[src/rtl/wb_bus_controller.sv]
// wb_bus_controller
// -----------------------------------------------------------------------------
// Single-master Wishbone bus controller between the CPU data port and the SoC
// slaves (RAM, LED, VGA). Each CPU request is latched in IDLE, decoded to one
// slave strobe, held in REQ until that slave acknowledges or a timeout expires,
// and completed with a single-cycle ACK or ERR pulse in DONE.
//
// Ports
//   CLK_I, RST_I            : clock (rising edge), synchronous active-high reset
//   M_STB_I/M_WE_I          : CPU request strobe / write enable
//   M_ADR_I/M_DAT_I         : CPU address / write data
//   M_DAT_O/M_ACK_O/M_ERR_O : read data, completion pulse, timeout pulse
//   RAM/LED/VGA_STB_O       : one-hot slave strobes (at most one high)
//   S_WE_O/S_ADR_O/S_DAT_O  : latched request shared by all slaves
//   RAM/LED/VGA_ACK_I       : slave acknowledges
//   RAM_DAT_I/VGA_DAT_I     : slave read data (LED is write-only)
//   ERR_CNT_O               : saturating count of timeouts since reset
//
// All outputs come straight from flops; nothing combinational reaches a port.
// -----------------------------------------------------------------------------
module wb_bus_controller #(
  parameter logic [31:0] LED_ADDR = 32'hFFFF_0000,
  parameter logic [15:0] VGA_BASE = 16'hEEEE,
  parameter logic [7:0]  TIMEOUT  = 8'd16
) (
  input  logic        CLK_I,
  input  logic        RST_I,
  input  logic        M_STB_I,
  input  logic        M_WE_I,
  input  logic [31:0] M_ADR_I,
  input  logic [31:0] M_DAT_I,
  output logic [31:0] M_DAT_O,
  output logic        M_ACK_O,
  output logic        M_ERR_O,
  output logic        RAM_STB_O,
  output logic        LED_STB_O,
  output logic        VGA_STB_O,
  output logic        S_WE_O,
  output logic [31:0] S_ADR_O,
  output logic [31:0] S_DAT_O,
  input  logic        RAM_ACK_I,
  input  logic        LED_ACK_I,
  input  logic        VGA_ACK_I,
  input  logic [31:0] RAM_DAT_I,
  input  logic [31:0] VGA_DAT_I,
  output logic [7:0]  ERR_CNT_O
);

  typedef enum logic [1:0] {
    ST_IDLE = 2'd0,
    ST_REQ  = 2'd1,
    ST_DONE = 2'd2
  } state_t;

  typedef enum logic [1:0] {
    SEL_RAM = 2'd0,
    SEL_LED = 2'd1,
    SEL_VGA = 2'd2
  } sel_t;

  // Address decode: exact LED match beats the VGA window; everything else is RAM.
  function automatic sel_t decode_sel(input logic [31:0] adr);
    sel_t sel;
    if (adr == LED_ADDR) begin
      sel = SEL_LED;
    end else if (adr[31:16] == VGA_BASE) begin
      sel = SEL_VGA;
    end else begin
      sel = SEL_RAM;
    end
    return sel;
  endfunction

  // Registered state
  state_t      state_r,   state_s;
  sel_t        sel_r,     sel_s;
  logic [7:0]  cnt_r,     cnt_s;
  logic [7:0]  err_cnt_r, err_cnt_s;
  logic [31:0] m_dat_r,   m_dat_s;
  logic        ack_r,     ack_s;
  logic        err_r,     err_s;
  logic        s_we_r,    s_we_s;
  logic [31:0] s_adr_r,   s_adr_s;
  logic [31:0] s_dat_r,   s_dat_s;
  logic        ram_stb_r, ram_stb_s;
  logic        led_stb_r, led_stb_s;
  logic        vga_stb_r, vga_stb_s;

  // Acknowledge of the currently selected slave only
  logic        sel_ack_s;

  // Selected-slave acknowledge mux; unselected ACKs never reach the FSM.
  always_comb begin
    sel_ack_s = 1'b0;
    case (sel_r)
      SEL_RAM: sel_ack_s = RAM_ACK_I;
      SEL_LED: sel_ack_s = LED_ACK_I;
      SEL_VGA: sel_ack_s = VGA_ACK_I;
      default: sel_ack_s = 1'b0;
    endcase
  end

  // Next-state and next-output logic; strobes are computed for the next cycle
  // so that they can be registered and still line up with the REQ state.
  always_comb begin
    state_s   = state_r;
    sel_s     = sel_r;
    cnt_s     = cnt_r;
    err_cnt_s = err_cnt_r;
    m_dat_s   = m_dat_r;
    s_we_s    = s_we_r;
    s_adr_s   = s_adr_r;
    s_dat_s   = s_dat_r;
    ack_s     = 1'b0;
    err_s     = 1'b0;
    ram_stb_s = 1'b0;
    led_stb_s = 1'b0;
    vga_stb_s = 1'b0;

    case (state_r)
      ST_IDLE: begin
        if (M_STB_I) begin
          s_we_s    = M_WE_I;
          s_adr_s   = M_ADR_I;
          s_dat_s   = M_DAT_I;
          sel_s     = decode_sel(M_ADR_I);
          cnt_s     = 8'd0;
          state_s   = ST_REQ;
          ram_stb_s = (decode_sel(M_ADR_I) == SEL_RAM);
          led_stb_s = (decode_sel(M_ADR_I) == SEL_LED);
          vga_stb_s = (decode_sel(M_ADR_I) == SEL_VGA);
        end else begin
          state_s = ST_IDLE;
        end
      end

      ST_REQ: begin
        // ACK is tested before the timeout so a coincident ACK wins.
        if (sel_ack_s) begin
          if (s_we_r) begin
            m_dat_s = 32'h0000_0000;
          end else if (sel_r == SEL_RAM) begin
            m_dat_s = RAM_DAT_I;
          end else if (sel_r == SEL_VGA) begin
            m_dat_s = VGA_DAT_I;
          end else begin
            m_dat_s = 32'h0000_0000;
          end
          ack_s   = 1'b1;
          state_s = ST_DONE;
        end else if (cnt_r == (TIMEOUT - 8'd1)) begin
          m_dat_s = 32'h0000_0000;
          err_s   = 1'b1;
          if (err_cnt_r != 8'hFF) begin
            err_cnt_s = err_cnt_r + 8'd1;
          end else begin
            err_cnt_s = err_cnt_r;
          end
          state_s = ST_DONE;
        end else begin
          cnt_s     = cnt_r + 8'd1;
          state_s   = ST_REQ;
          ram_stb_s = (sel_r == SEL_RAM);
          led_stb_s = (sel_r == SEL_LED);
          vga_stb_s = (sel_r == SEL_VGA);
        end
      end

      ST_DONE: begin
        state_s = ST_IDLE;
      end

      default: begin
        state_s = ST_IDLE;
      end
    endcase
  end

  // State and output registers with synchronous reset.
  always_ff @(posedge CLK_I) begin
    if (RST_I) begin
      state_r   <= ST_IDLE;
      sel_r     <= SEL_RAM;
      cnt_r     <= 8'd0;
      err_cnt_r <= 8'd0;
      m_dat_r   <= 32'h0000_0000;
      ack_r     <= 1'b0;
      err_r     <= 1'b0;
      s_we_r    <= 1'b0;
      s_adr_r   <= 32'h0000_0000;
      s_dat_r   <= 32'h0000_0000;
      ram_stb_r <= 1'b0;
      led_stb_r <= 1'b0;
      vga_stb_r <= 1'b0;
    end else begin
      state_r   <= state_s;
      sel_r     <= sel_s;
      cnt_r     <= cnt_s;
      err_cnt_r <= err_cnt_s;
      m_dat_r   <= m_dat_s;
      ack_r     <= ack_s;
      err_r     <= err_s;
      s_we_r    <= s_we_s;
      s_adr_r   <= s_adr_s;
      s_dat_r   <= s_dat_s;
      ram_stb_r <= ram_stb_s;
      led_stb_r <= led_stb_s;
      vga_stb_r <= vga_stb_s;
    end
  end

  assign M_DAT_O   = m_dat_r;
  assign M_ACK_O   = ack_r;
  assign M_ERR_O   = err_r;
  assign RAM_STB_O = ram_stb_r;
  assign LED_STB_O = led_stb_r;
  assign VGA_STB_O = vga_stb_r;
  assign S_WE_O    = s_we_r;
  assign S_ADR_O   = s_adr_r;
  assign S_DAT_O   = s_dat_r;
  assign ERR_CNT_O = err_cnt_r;

endmodule

[config.mk]
export PLATFORM = asap7
export DESIGN_NAME = wb_bus_controller
export DESIGN_NICKNAME = d
export VERILOG_FILES = /design/src/rtl/wb_bus_controller.sv
export SDC_FILE = /design/constraint.sdc
export NUM_CORES = 1
export LEC_CHECK = 0
export BUFFER_PORTS_ARGS = -buffer_cell BUFx2_ASAP7_75t_R
export CORE_AREA = 1 1 13.4 13.6
export CORNER = BC
export CTS_BUF_LIST = BUFx8_ASAP7_75t_R
export DETAILED_ROUTE_END_ITERATION = 6
export DIE_AREA = 0 0 14.4 14.6
export PLACE_DENSITY = 0.87
export SLEW_MARGIN = 20
export SYNTH_ARGS = -nofsm -noshare
export SYNTH_HDL_FRONTEND = slang
export SYNTH_SLANG_ARGS = --single-unit
export TNS_END_PERCENT = 5
[constraint.sdc]
# times in ps, capacitances in fF
create_clock -name CLK_I -period 510 [get_ports CLK_I]
set_input_delay 102 -clock CLK_I [delete_from_list [all_inputs] [get_ports CLK_I]]
set_output_delay 102 -clock CLK_I [all_outputs]
set_load 5 [all_outputs]
[asap7_excerpts/config.mk]
# Excerpt of asap7/config.mk
# A value set with ?= is a default, which the design's own settings replace.
export DONT_USE_CELLS          = *x1p*_ASAP7* *xp*_ASAP7*
export DONT_USE_CELLS          += SDF* ICG*
export PLACE_DENSITY ?= 0.60
export MIN_ROUTING_LAYER       ?= M2
export MIN_CLK_ROUTING_LAYER   ?= M4
export MAX_ROUTING_LAYER       ?= M7
[asap7_excerpts/tech.lef]
# Excerpt of asap7/lef/asap7_tech_1x_201209.lef
LAYER M1
  TYPE ROUTING ;
  DIRECTION VERTICAL ;
  PITCH 0.036 ;
  WIDTH 0.018 ;
END M1
LAYER M2
  TYPE ROUTING ;
  DIRECTION HORIZONTAL ;
  WIDTH 0.018 ;
  PITCH 0.045 0.036 ;
END M2
LAYER M3
  TYPE ROUTING ;
  DIRECTION VERTICAL ;
  PITCH 0.036 ;
  WIDTH 0.018 ;
END M3
LAYER M4
  TYPE ROUTING ;
  DIRECTION HORIZONTAL ;
  PITCH 0.048 ;
  WIDTH 0.024 ;
END M4
LAYER M5
  TYPE ROUTING ;
  DIRECTION VERTICAL ;
  PITCH 0.048 ;
  WIDTH 0.024 ;
END M5
LAYER M6
  TYPE ROUTING ;
  DIRECTION HORIZONTAL ;
  PITCH 0.064 ;
  WIDTH 0.032 ;
END M6
LAYER M7
  TYPE ROUTING ;
  DIRECTION VERTICAL ;
  PITCH 0.064 ;
  WIDTH 0.032 ;
  TYPE ROUTING ;
  DIRECTION VERTICAL ;
END M7
# Excerpt of asap7/lef/asap7sc7p5t_28_R_1x_220121a.lef
SITE asap7sc7p5t
  CLASS CORE ;
  SIZE 0.054 BY 0.270 ;
END asap7sc7p5t
[asap7_excerpts/setRC.tcl]
# Excerpt of asap7/setRC.tcl
# Resistance in kohm and capacitance in fF, per um of wire. Final timing uses extracted values instead.
set_layer_rc -layer M2 -resistance 4.62311E-02 -capacitance 1.84542E-01
set_layer_rc -layer M3 -resistance 3.63251E-02 -capacitance 1.53955E-01
set_layer_rc -layer M4 -resistance 2.03083E-02 -capacitance 1.89434E-01
set_layer_rc -layer M5 -resistance 1.93005E-02 -capacitance 1.71593E-01
set_layer_rc -layer M6 -resistance 1.18619E-02 -capacitance 1.76146E-01
set_layer_rc -layer M7 -resistance 1.25311E-02 -capacitance 1.47030E-01
set_wire_rc -signal -resistance 3.23151E-02 -capacitance 1.73323E-01
set_wire_rc -clock -resistance 5.13971E-02 -capacitance 1.44549E-01
[asap7_excerpts/cells.lib]
/* Excerpt of the cell library that the flow read, with its values unchanged. Cells: for some kinds
   of gate, the type with the most total area after synthesis. It also covers part of the worst
   setup path after layout. Delay tables are given for some arcs of that path. Where several tables
   fit an arc's edges, the slowest sets its delay; tables that set no delay on this path are left
   out. All files have the units and conditions of the first. Other cells, attributes and tables are
   omitted. */
/* asap7/lib/NLDM/asap7sc7p5t_AO_RVT_FF_nldm_211120.lib.gz */
library (asap7sc7p5t_AO_RVT_FF_nldm_211120) {
  delay_model : table_lookup;
  capacitive_load_unit (1,ff);
  leakage_power_unit : "1pW";
  time_unit : "1ps";
  voltage_unit : "1V";
  nom_temperature : 0;
  nom_voltage : 0.77;
  operating_conditions (PVT_0P77V_0C) {
    process : 1;
    temperature : 0;
    voltage : 0.77;
  }
  lu_table_template (delay_template_7x7_x1) {
    variable_1 : input_net_transition;
    variable_2 : total_output_net_capacitance;
  }
  cell (AO21x1_ASAP7_75t_R) {
    area : 0.08748;
    leakage_power () {
      value : 82.0151;
    }
    pin (Y) {
      direction : output;
      function : "(A1 * A2) + (B)";
      max_capacitance : 46.08;
    }
    pin (A1) {
      direction : input;
      capacitance : 0.620008;
    }
    pin (A2) {
      direction : input;
      capacitance : 0.634173;
    }
    pin (B) {
      direction : input;
      capacitance : 0.634463;
    }
  }
  cell (AO21x2_ASAP7_75t_R) {
    area : 0.10206;
    pin (Y) {
      direction : output;
      function : "(A1 * A2) + (B)";
      max_capacitance : 92.16;
      timing () {
        related_pin : "B";
        timing_sense : positive_unate;
        timing_type : combinational;
        when : "(!A1 * A2)";
        cell_fall (delay_template_7x7_x1) {
          index_1 ("5, 10, 20, 40, 80, 160, 320");
          index_2 ("1.44, 2.88, 5.76, 11.52, 23.04, 46.08, 92.16");
          values ( \
            "18.1785, 20.662, 24.7912, 32.0245, 45.6313, 72.3767, 125.708", \
            "19.3055, 21.7976, 25.9234, 33.1678, 46.769, 73.5159, 126.852", \
            "21.5549, 24.0298, 28.1465, 35.3374, 48.9402, 75.6825, 129.015", \
            "25.3365, 27.9075, 32.0717, 39.3803, 53.0092, 79.7705, 133.095", \
            "30.9682, 33.6506, 37.9979, 45.4387, 59.1884, 86.004, 139.345", \
            "39.6962, 42.5885, 47.068, 54.7201, 68.611, 95.5175, 148.943", \
            "52.7352, 55.9266, 61.0743, 69.0658, 83.0827, 109.917, 163.409" \
          );
        }
      }
    }
    pin (A1) {
      direction : input;
      capacitance : 0.619635;
    }
    pin (A2) {
      direction : input;
      capacitance : 0.635558;
    }
    pin (B) {
      direction : input;
      capacitance : 0.635811;
    }
  }
}
/* asap7/lib/NLDM/asap7sc7p5t_INVBUF_RVT_FF_nldm_220122.lib.gz */
library (asap7sc7p5t_INVBUF_RVT_FF_nldm_211120) {
  cell (INVx1_ASAP7_75t_R) {
    area : 0.04374;
    leakage_power () {
      value : 32.6162;
    }
    pin (Y) {
      direction : output;
      function : "!A";
      max_capacitance : 46.08;
    }
    pin (A) {
      direction : input;
      capacitance : 0.683716;
    }
  }
}
/* asap7/lib/NLDM/asap7sc7p5t_OA_RVT_FF_nldm_211120.lib.gz */
library (asap7sc7p5t_OA_RVT_FF_nldm_211120) {
  cell (OA211x2_ASAP7_75t_R) {
    area : 0.11664;
    leakage_power () {
      value : 109.87;
    }
    pin (Y) {
      direction : output;
      function : "(A1 * B * C) + (A2 * B * C)";
      max_capacitance : 92.16;
    }
    pin (A1) {
      direction : input;
      capacitance : 0.541166;
    }
    pin (A2) {
      direction : input;
      capacitance : 0.570419;
    }
    pin (B) {
      direction : input;
      capacitance : 0.437017;
    }
    pin (C) {
      direction : input;
      capacitance : 0.447261;
    }
  }
}
/* asap7/lib/NLDM/asap7sc7p5t_SIMPLE_RVT_FF_nldm_211120.lib.gz */
library (asap7sc7p5t_SIMPLE_RVT_FF_nldm_250407) {
  cell (OR2x2_ASAP7_75t_R) {
    area : 0.08748;
    cell_leakage_power : 106.799;
    leakage_power () {
      value : 106.799;
    }
    pin (Y) {
      direction : output;
      function : "(A) + (B)";
      max_capacitance : 92.16;
    }
    pin (A) {
      direction : input;
      capacitance : 0.574119;
    }
    pin (B) {
      direction : input;
      capacitance : 0.572042;
    }
  }
}
/* asap7/lib/NLDM/asap7sc7p5t_SEQ_RVT_FF_nldm_220123.lib */
library (asap7sc7p5t_SEQ_RVT_FF_nldm_220123) {
  lu_table_template (delay_template_7x7) {
    variable_1 : input_net_transition;
    variable_2 : total_output_net_capacitance;
  }
  cell (DFFHQNx1_ASAP7_75t_R) {
    area : 0.2916;
    leakage_power () {
      value : 150.698;
    }
    pin (QN) {
      direction : output;
      function : "IQN";
      max_capacitance : 46.08;
      timing () {
        related_pin : "CLK";
        timing_sense : non_unate;
        timing_type : rising_edge;
        cell_fall (delay_template_7x7) {
          index_1 ("5, 10, 20, 40, 80, 160, 320");
          index_2 ("0.72, 1.44, 2.88, 5.76, 11.52, 23.04, 46.08");
          values ( \
            "32.221, 35.789, 41.5655, 50.4255, 65.2031, 92.4605, 145.878", \
            "33.746, 37.3171, 43.095, 51.954, 66.7169, 93.9906, 147.409", \
            "36.461, 40.0331, 45.8049, 54.6668, 69.46, 96.7046, 150.123", \
            "40.3932, 43.9543, 49.7248, 58.5865, 73.3693, 100.627, 154.045", \
            "45.564, 49.1282, 54.8955, 63.7651, 78.5317, 105.809, 159.231", \
            "52.3004, 55.8437, 61.6145, 70.4879, 85.2735, 112.537, 165.966", \
            "60.604, 64.1543, 69.9242, 78.7897, 93.5819, 120.861, 174.31" \
          );
        }
      }
    }
    pin (CLK) {
      direction : input;
      capacitance : 0.52201;
    }
    pin (D) {
      direction : input;
      capacitance : 0.62135;
    }
    ff (IQN,IQNN) {
      clocked_on : "CLK";
      next_state : "!D";
    }
  }
}
## After elaboration in Yosys (flattened, before gate mapping)

Cells that the tools add are included.

- Word-level logic and storage cells: 72
- Flip-flop bits (word level): 122

- Eq/ne operators: 12
- Bitwise operators: 2
- Reductions and logical operators: 11
- $add $sub $neg: 2
- Mux-type cells: 32

Operators with widths:

| kind | number |
|---|---|
| 32-bit 2-to-1 mux | 5 |
| 32-bit == test (second input constant) | 1 |
| 8-bit 2-to-1 mux | 3 |
| 8-bit by 1-bit adder with 8-bit output (second input constant) | 2 |
| 16-bit == test (second input constant) | 1 |
| 8-bit one-hot mux with 2 select lines | 1 |
| 1-bit 2-to-1 mux | 12 |
| 2-bit 2-to-1 mux | 6 |
| 8-bit by 4-bit == test with 1-bit output (second input constant) | 1 |
| 8-bit != test (second input constant) | 1 |
| 4-bit AND reduction | 2 |
| 2-bit by 1-bit == test with 1-bit output (second input constant) | 3 |
| 2-bit zero test | 3 |
| 2-bit != test (second input constant) | 3 |
| 1-bit one-hot mux with 2 select lines | 3 |
| 2-bit == test (second input constant) | 2 |
| 2-bit one-hot mux with 2 select lines | 1 |
| 2-bit AND reduction | 2 |
| 2-bit nonzero test | 2 |
| 1-bit one-hot mux with 3 select lines | 1 |
| 3-bit OR reduction | 1 |
| 1-bit NOT | 2 |
| 2-bit OR reduction | 1 |

## Depth between registers and ports, before layout

- Depth after elaboration: 8
- Mapped depth: 9

## Worst setup path before layout

Ideal clock, no wire load.

- Path kind: in2reg
- Start: input RAM_ACK_I
- End: register m_dat_r[10], in the netlist M_DAT_O[10]
- Setup slack: 260.2 ps
- Stages on the path: 8
- Path buffers: 2
- Arrival: 234.7 ps
- Cells stage by stage: AND2x2 AO21x2 AOI211x1 OR2x2 BUFx6f BUFx4f AO21x1 OA21x2

- Longest elaborated chain between the ends: 3
- Elaborated cells on any way between the ends: 4
- Those cells by class: mux (2); reduce/logical (2)

Ends and longest elaborated chain:

| element | RTL line | source |
|---|---|---|
| from (decl) | 41 | `input logic RAM_ACK_I,` |
| 1-bit one-hot mux with 3 select lines (*) | 95 | `case (sel_r)` |
| 2-bit nonzero test (no source line) | -- |  |
| 2-bit AND reduction (no source line) | -- |  |
| to (signal assigned) | 200 | `m_dat_r <= m_dat_s;` |
| to (decl) | 79 | `logic [31:0] m_dat_r, m_dat_s;` |

Mark *: on every way between the ends. The rest lies on a longest branch, timed or not.
A chain may end at the register's enable or synchronous reset.

## Final worst setup path

- Start: register sel_r[1]
- End: register m_dat_r[25], in the netlist M_DAT_O[25]

- Longest elaborated chain between the ends: 5
- Elaborated cells on any way between the ends: 10
- Those cells by class: eq/ne (2); mux (5); reduce/logical (3)

Ends and longest elaborated chain:

| element | RTL line | source |
|---|---|---|
| from (decl) | 76 | `sel_t sel_r, sel_s;` |
| from (signal assigned) | 197 | `sel_r <= sel_s;` |
| 2-bit == test | 95, 144 |  |
| 32-bit 2-to-1 mux | 144 | `end else if (sel_r == SEL_VGA) begin` |
| 32-bit 2-to-1 mux | 142 | `end else if (sel_r == SEL_RAM) begin` |
| 32-bit 2-to-1 mux | 140 | `if (s_we_r) begin` |
| 32-bit 2-to-1 mux | 139 | `if (sel_ack_s) begin` |

Parallel ways exist; a longest one is shown, timed or not.

## Use of the excerpt's cells after synthesis

Cells by type:

| cell type | number | total area (um^2) |
|---|---|---|
| DFFHQNx1 | 122 | 35.575 |
| OA211x2 | 65 | 7.582 |
| AO21x1 | 72 | 6.299 |
| OR2x2 | 68 | 5.949 |
| INVx1 | 125 | 5.468 |
| AO21x2 | 1 | 0.102 |
| other types (31) | 240 | 22.847 |
| total | 693 | 83.820 |

## Worst setup path after layout, arc by arc

Extracted parasitics: loads include the wires, and delays are computed at the effective capacitance, not at the whole load.

- Path kind: reg2reg
- Launch clock arrival: 45.6 ps

Arc by arc:

| cell type | timing arc | transitions | wire delay to the input (ps) | input transition (ps) | load capacitance (fF) | arc delay (ps) | arrival at the output (ps) |
|---|---|---|---|---|---|---|---|
| DFFHQNx1 | CLK to QN | rise to fall | 0.0 | 12.3 | 28.17 | 103.1 | 148.8 |
| AND2x2 | A to Y | fall to fall | 3.9 | 156.6 | 0.68 | 41.3 | 194.0 |
| AO21x2 | B to Y | fall to fall | 0.0 | 10.0 | 3.66 | 22.7 | 216.8 |
| AOI211x1 | A2 to Y | fall to rise | 0.4 | 14.2 | 4.05 | 23.8 | 241.1 |
| OR2x2 | B to Y | rise to rise | 0.1 | 44.9 | 27.58 | 52.5 | 293.7 |
| AO21x1 | B to Y | rise to rise | 12.2 | 99.5 | 0.84 | 21.7 | 327.6 |
| OA21x2 | B to Y | rise to rise | 0.1 | 11.1 | 0.73 | 16.1 | 343.7 |

- Arrival: 343.8 ps
- Data required time: 548.5 ps
- Setup slack: 204.7 ps

==> impl_metrics.tcl <==
set metrics [dict create \
    status "finished clean" \
    ys_ff_latch 122 \
    hold_slack_ps 39.5 \
    firstDrtPassIters 4 \
    yosysWarningCount 1 \
    grt_max_degree 80 \
    hp-start "cnt_r[3]$_SDFFE_PP0P_" \
    yosysSeqAreaShare 0.424 \
    path_cells "AND2x2 -> AO21x2 -> AOI211x1 -> OR2x2 -> AO21x1 -> OA21x2" \
    synthAdderAreaFrac 0 \
    gp_congestion 0.584 \
    grt_pass1_wl_mm 2.95 \
    final_nets 1049 \
    rr_endpoint "M_DAT_O[25]$_SDFFE_PP0P_" \
    cts_tree "done" \
    grt_overflow 0 \
    synth_compound_gate_area_share 0.230 \
    end_kind "flop" \
    via_count 6670 \
    r2r_cells 6 \
    cts_htree_levels 4 \
    cts_made_buffers 17 \
    chipWidth_um 14.4 \
    avgSynthCellArea_sq_um 0.121 \
    finalCritPeriodShare 0.599 \
    clk_latency_ps 47 \
    synth_area_leaders "DFFHQNx1 42%, OA211x2 9.0%, AO21x1 7.5%" \
    tightest_slew_ps 199 \
    start_kind "flop" \
    synth_nets 828 \
    cp_max_fo 37 \
    yosysTopAreaCellShare 0.424 \
    hold_class "flop to flop" \
    area_delta_synth_final_pct 26.6 \
    ir_worst_vdd_mv 2.79 \
    drv_cap 0 \
    synthArstFlopShare 0 \
    r2r_slack_ps 205 \
    p_per_area_mw_per_mm2 8940 \
    rsz0062_at_grt "false" \
    crit_type "flop to flop" \
    setup_viol 0 \
    synthCells 693 \
    coreArea_sq_um 154 \
    power.leakage_nw 68.1 \
    cts_resized 0 \
    post_drt_wl_per_cell_um 1.84 \
    r2r-start "sel_r[1]$_SDFFE_PP0P_" \
    worstHoldEndpoint "cnt_r[3]$_SDFFE_PP0P_" \
    period_needed_ps 305 \
    fin_skew_ps 3.04 \
    synthMostInstantiatedCell "INVx1" \
    hold_depth 1 \
    first_iter_violations 158 \
    synth_area_leader_cell "DFFHQNx1" \
    yosys-top-cells-count "125 x INVx1, 122 x DFFHQNx1, 72 x AO21x1, 68 x OR2x2, 65 x OA211x2" \
    critical_path_required_ps 549 \
    tns_ps 0 \
    dp_cells 987 \
    path_clk_slew_ps 12 \
    grtUsageTotal 0.107 \
    slew_viol_final 0 \
    slew_headroom 0.377 \
    drive_gt1_frac 0.536 \
    ant_nets 0 \
    die_y_um 14.6 \
    hold_violations 0 \
    syn-cell-area_sq_um 83.8 \
    utilization 0.691 \
    synth_comb_area_leader "compound AO/OA/AOI/OAI gates" \
    cts-hold-fix-buffers 0 \
    dieArea_sq_um 210 \
    cts_setup_buffers 0 \
    portBuffers 244 \
    worstPathArrival_ps 344 \
    yosys.area_share.simple 0.227 \
    slowest_delay_ps 103 \
    pin_count 245 \
    dp_hpwl_mm 1.40 \
    n_fill_cell 797 \
    clock_path_buffers 2 \
    cp_slowest_cell "DFFHQNx1" \
    synth_cell_types 37 \
    fmax_ghz 3.28 \
    clkSinkCount 122 \
    grt_pass1_vias 6273 \
    num_antenna_cells 0 \
    final-instance-count-excl-fill 1019 \
    routed_wirelength_mm 1.87 \
    drc 0 \
    cts-root-buf "BUFx8" \
    initial_core_util 0.546 \
    synth_ff_type "DFFHQNx1" \
    synth-xor-area-share 0.00818 \
    rows 46 \
    viasPerCell 6.55 \
]
[how the worst max path moves through the flow]
stage | start | depth (start not counted) | slack, ps | endpoint
2_1_floorplan | RAM_ACK_I | 8 | 260 | M_DAT_O[10]$_SDFFE_PP0P_
3_3_place_gp | M_STB_I | 4 | 195 | S_DAT_O[7]$_SDFFE_PP0P_
3_5_place_dp | M_STB_I | 4 | 196 | S_DAT_O[13]$_SDFFE_PP0P_
4_1_cts | sel_r[1]$_SDFFE_PP0P_ | 6 | 209 | M_DAT_O[1]$_SDFFE_PP0P_
5_1_grt | sel_r[1]$_SDFFE_PP0P_ | 6 | 196 | M_DAT_O[11]$_SDFFE_PP0P_
6_report | sel_r[1]$_SDFFE_PP0P_ | 6 | 205 | M_DAT_O[25]$_SDFFE_PP0P_
[state kept, by name (all words and copies together) (netlist names)]
signal,cells
sel_r,2
state_r,2
M_ACK_O,1
S_WE_O,1
LED_STB_O,1
ERR_CNT_O,8
S_ADR_O,32
S_DAT_O,32
VGA_STB_O,1
M_ERR_O,1
cnt_r,8
M_DAT_O,32
RAM_STB_O,1
[per-stage QoR]
step	setup WS, ps	total power (W)	area (sq um)
finish	205	0.000949	106
floorplan	260	0.000562	83.8
global route	196	0.000972	106
CTS	209	0.000952	106
detailed placement	196	0.000619	101
global placement	195	0.000618	101
[critical path: cells and delay by family (launching register included)]
family / cells / cell delay (ps)
simple gates: 2 / 94
compound gates: 4 / 84
flops: 1 / 103
[logic make-up (layout without fill, tap and decap cells)]
group                     Yosys count  in the layout
buffers and inverters             173            407
AOI/OAI and AO/OA                 185            185
and+or+nand+nor                   209            209
xor gates and xnor gates            4              4
DFF                               122            122
[final cells by class]
type / count / area, sq um / share of cell area
Clock buffer: 17 / 2.97 / 0.0280
Clock inverter: 15 / 2.07 / 0.0195
Inverter: 126 / 5.53 / 0.0521
Multi-Input combinational cell: 398 / 39.0 / 0.368
Sequential cell: 122 / 35.6 / 0.335
Tap cell: 92 / 2.68 / 0.0253
Timing Repair Buffer: 249 / 18.2 / 0.172
[layer usage]
| layer | share of wire | wire length, um | track usage |
|---|---|---|---|
| M7 | 0 | 0 | 0 |
| M6 | 0 | 0 | 0 |
| M5 | 0.053 | 100 | 0.0399 |
| M4 | 0.16 | 291 | 0.0716 |
| M3 | 0.43 | 796 | 0.188 |
| M2 | 0.37 | 685 | 0.232 |
[cell usage in the layout (no fill, tap or decap), drive strengths merged, types with 11 or more instances in the layout]
master	n
AND2	42
AND3	12
AO21	73
BUF	266
DFFHQN	122
INV	138
NAND2	17
NOR2	36
OA21	34
OA211	65
OR2	68
OR4	11
[power by group]
group,switching (W),internal (W)
sequential,0.0000110,0.000396
clock,0.000169,0.000171
combinational,0.000107,0.0000948
total,0.000287,0.000661
Note: power is estimated with default switching activity, not from simulation.
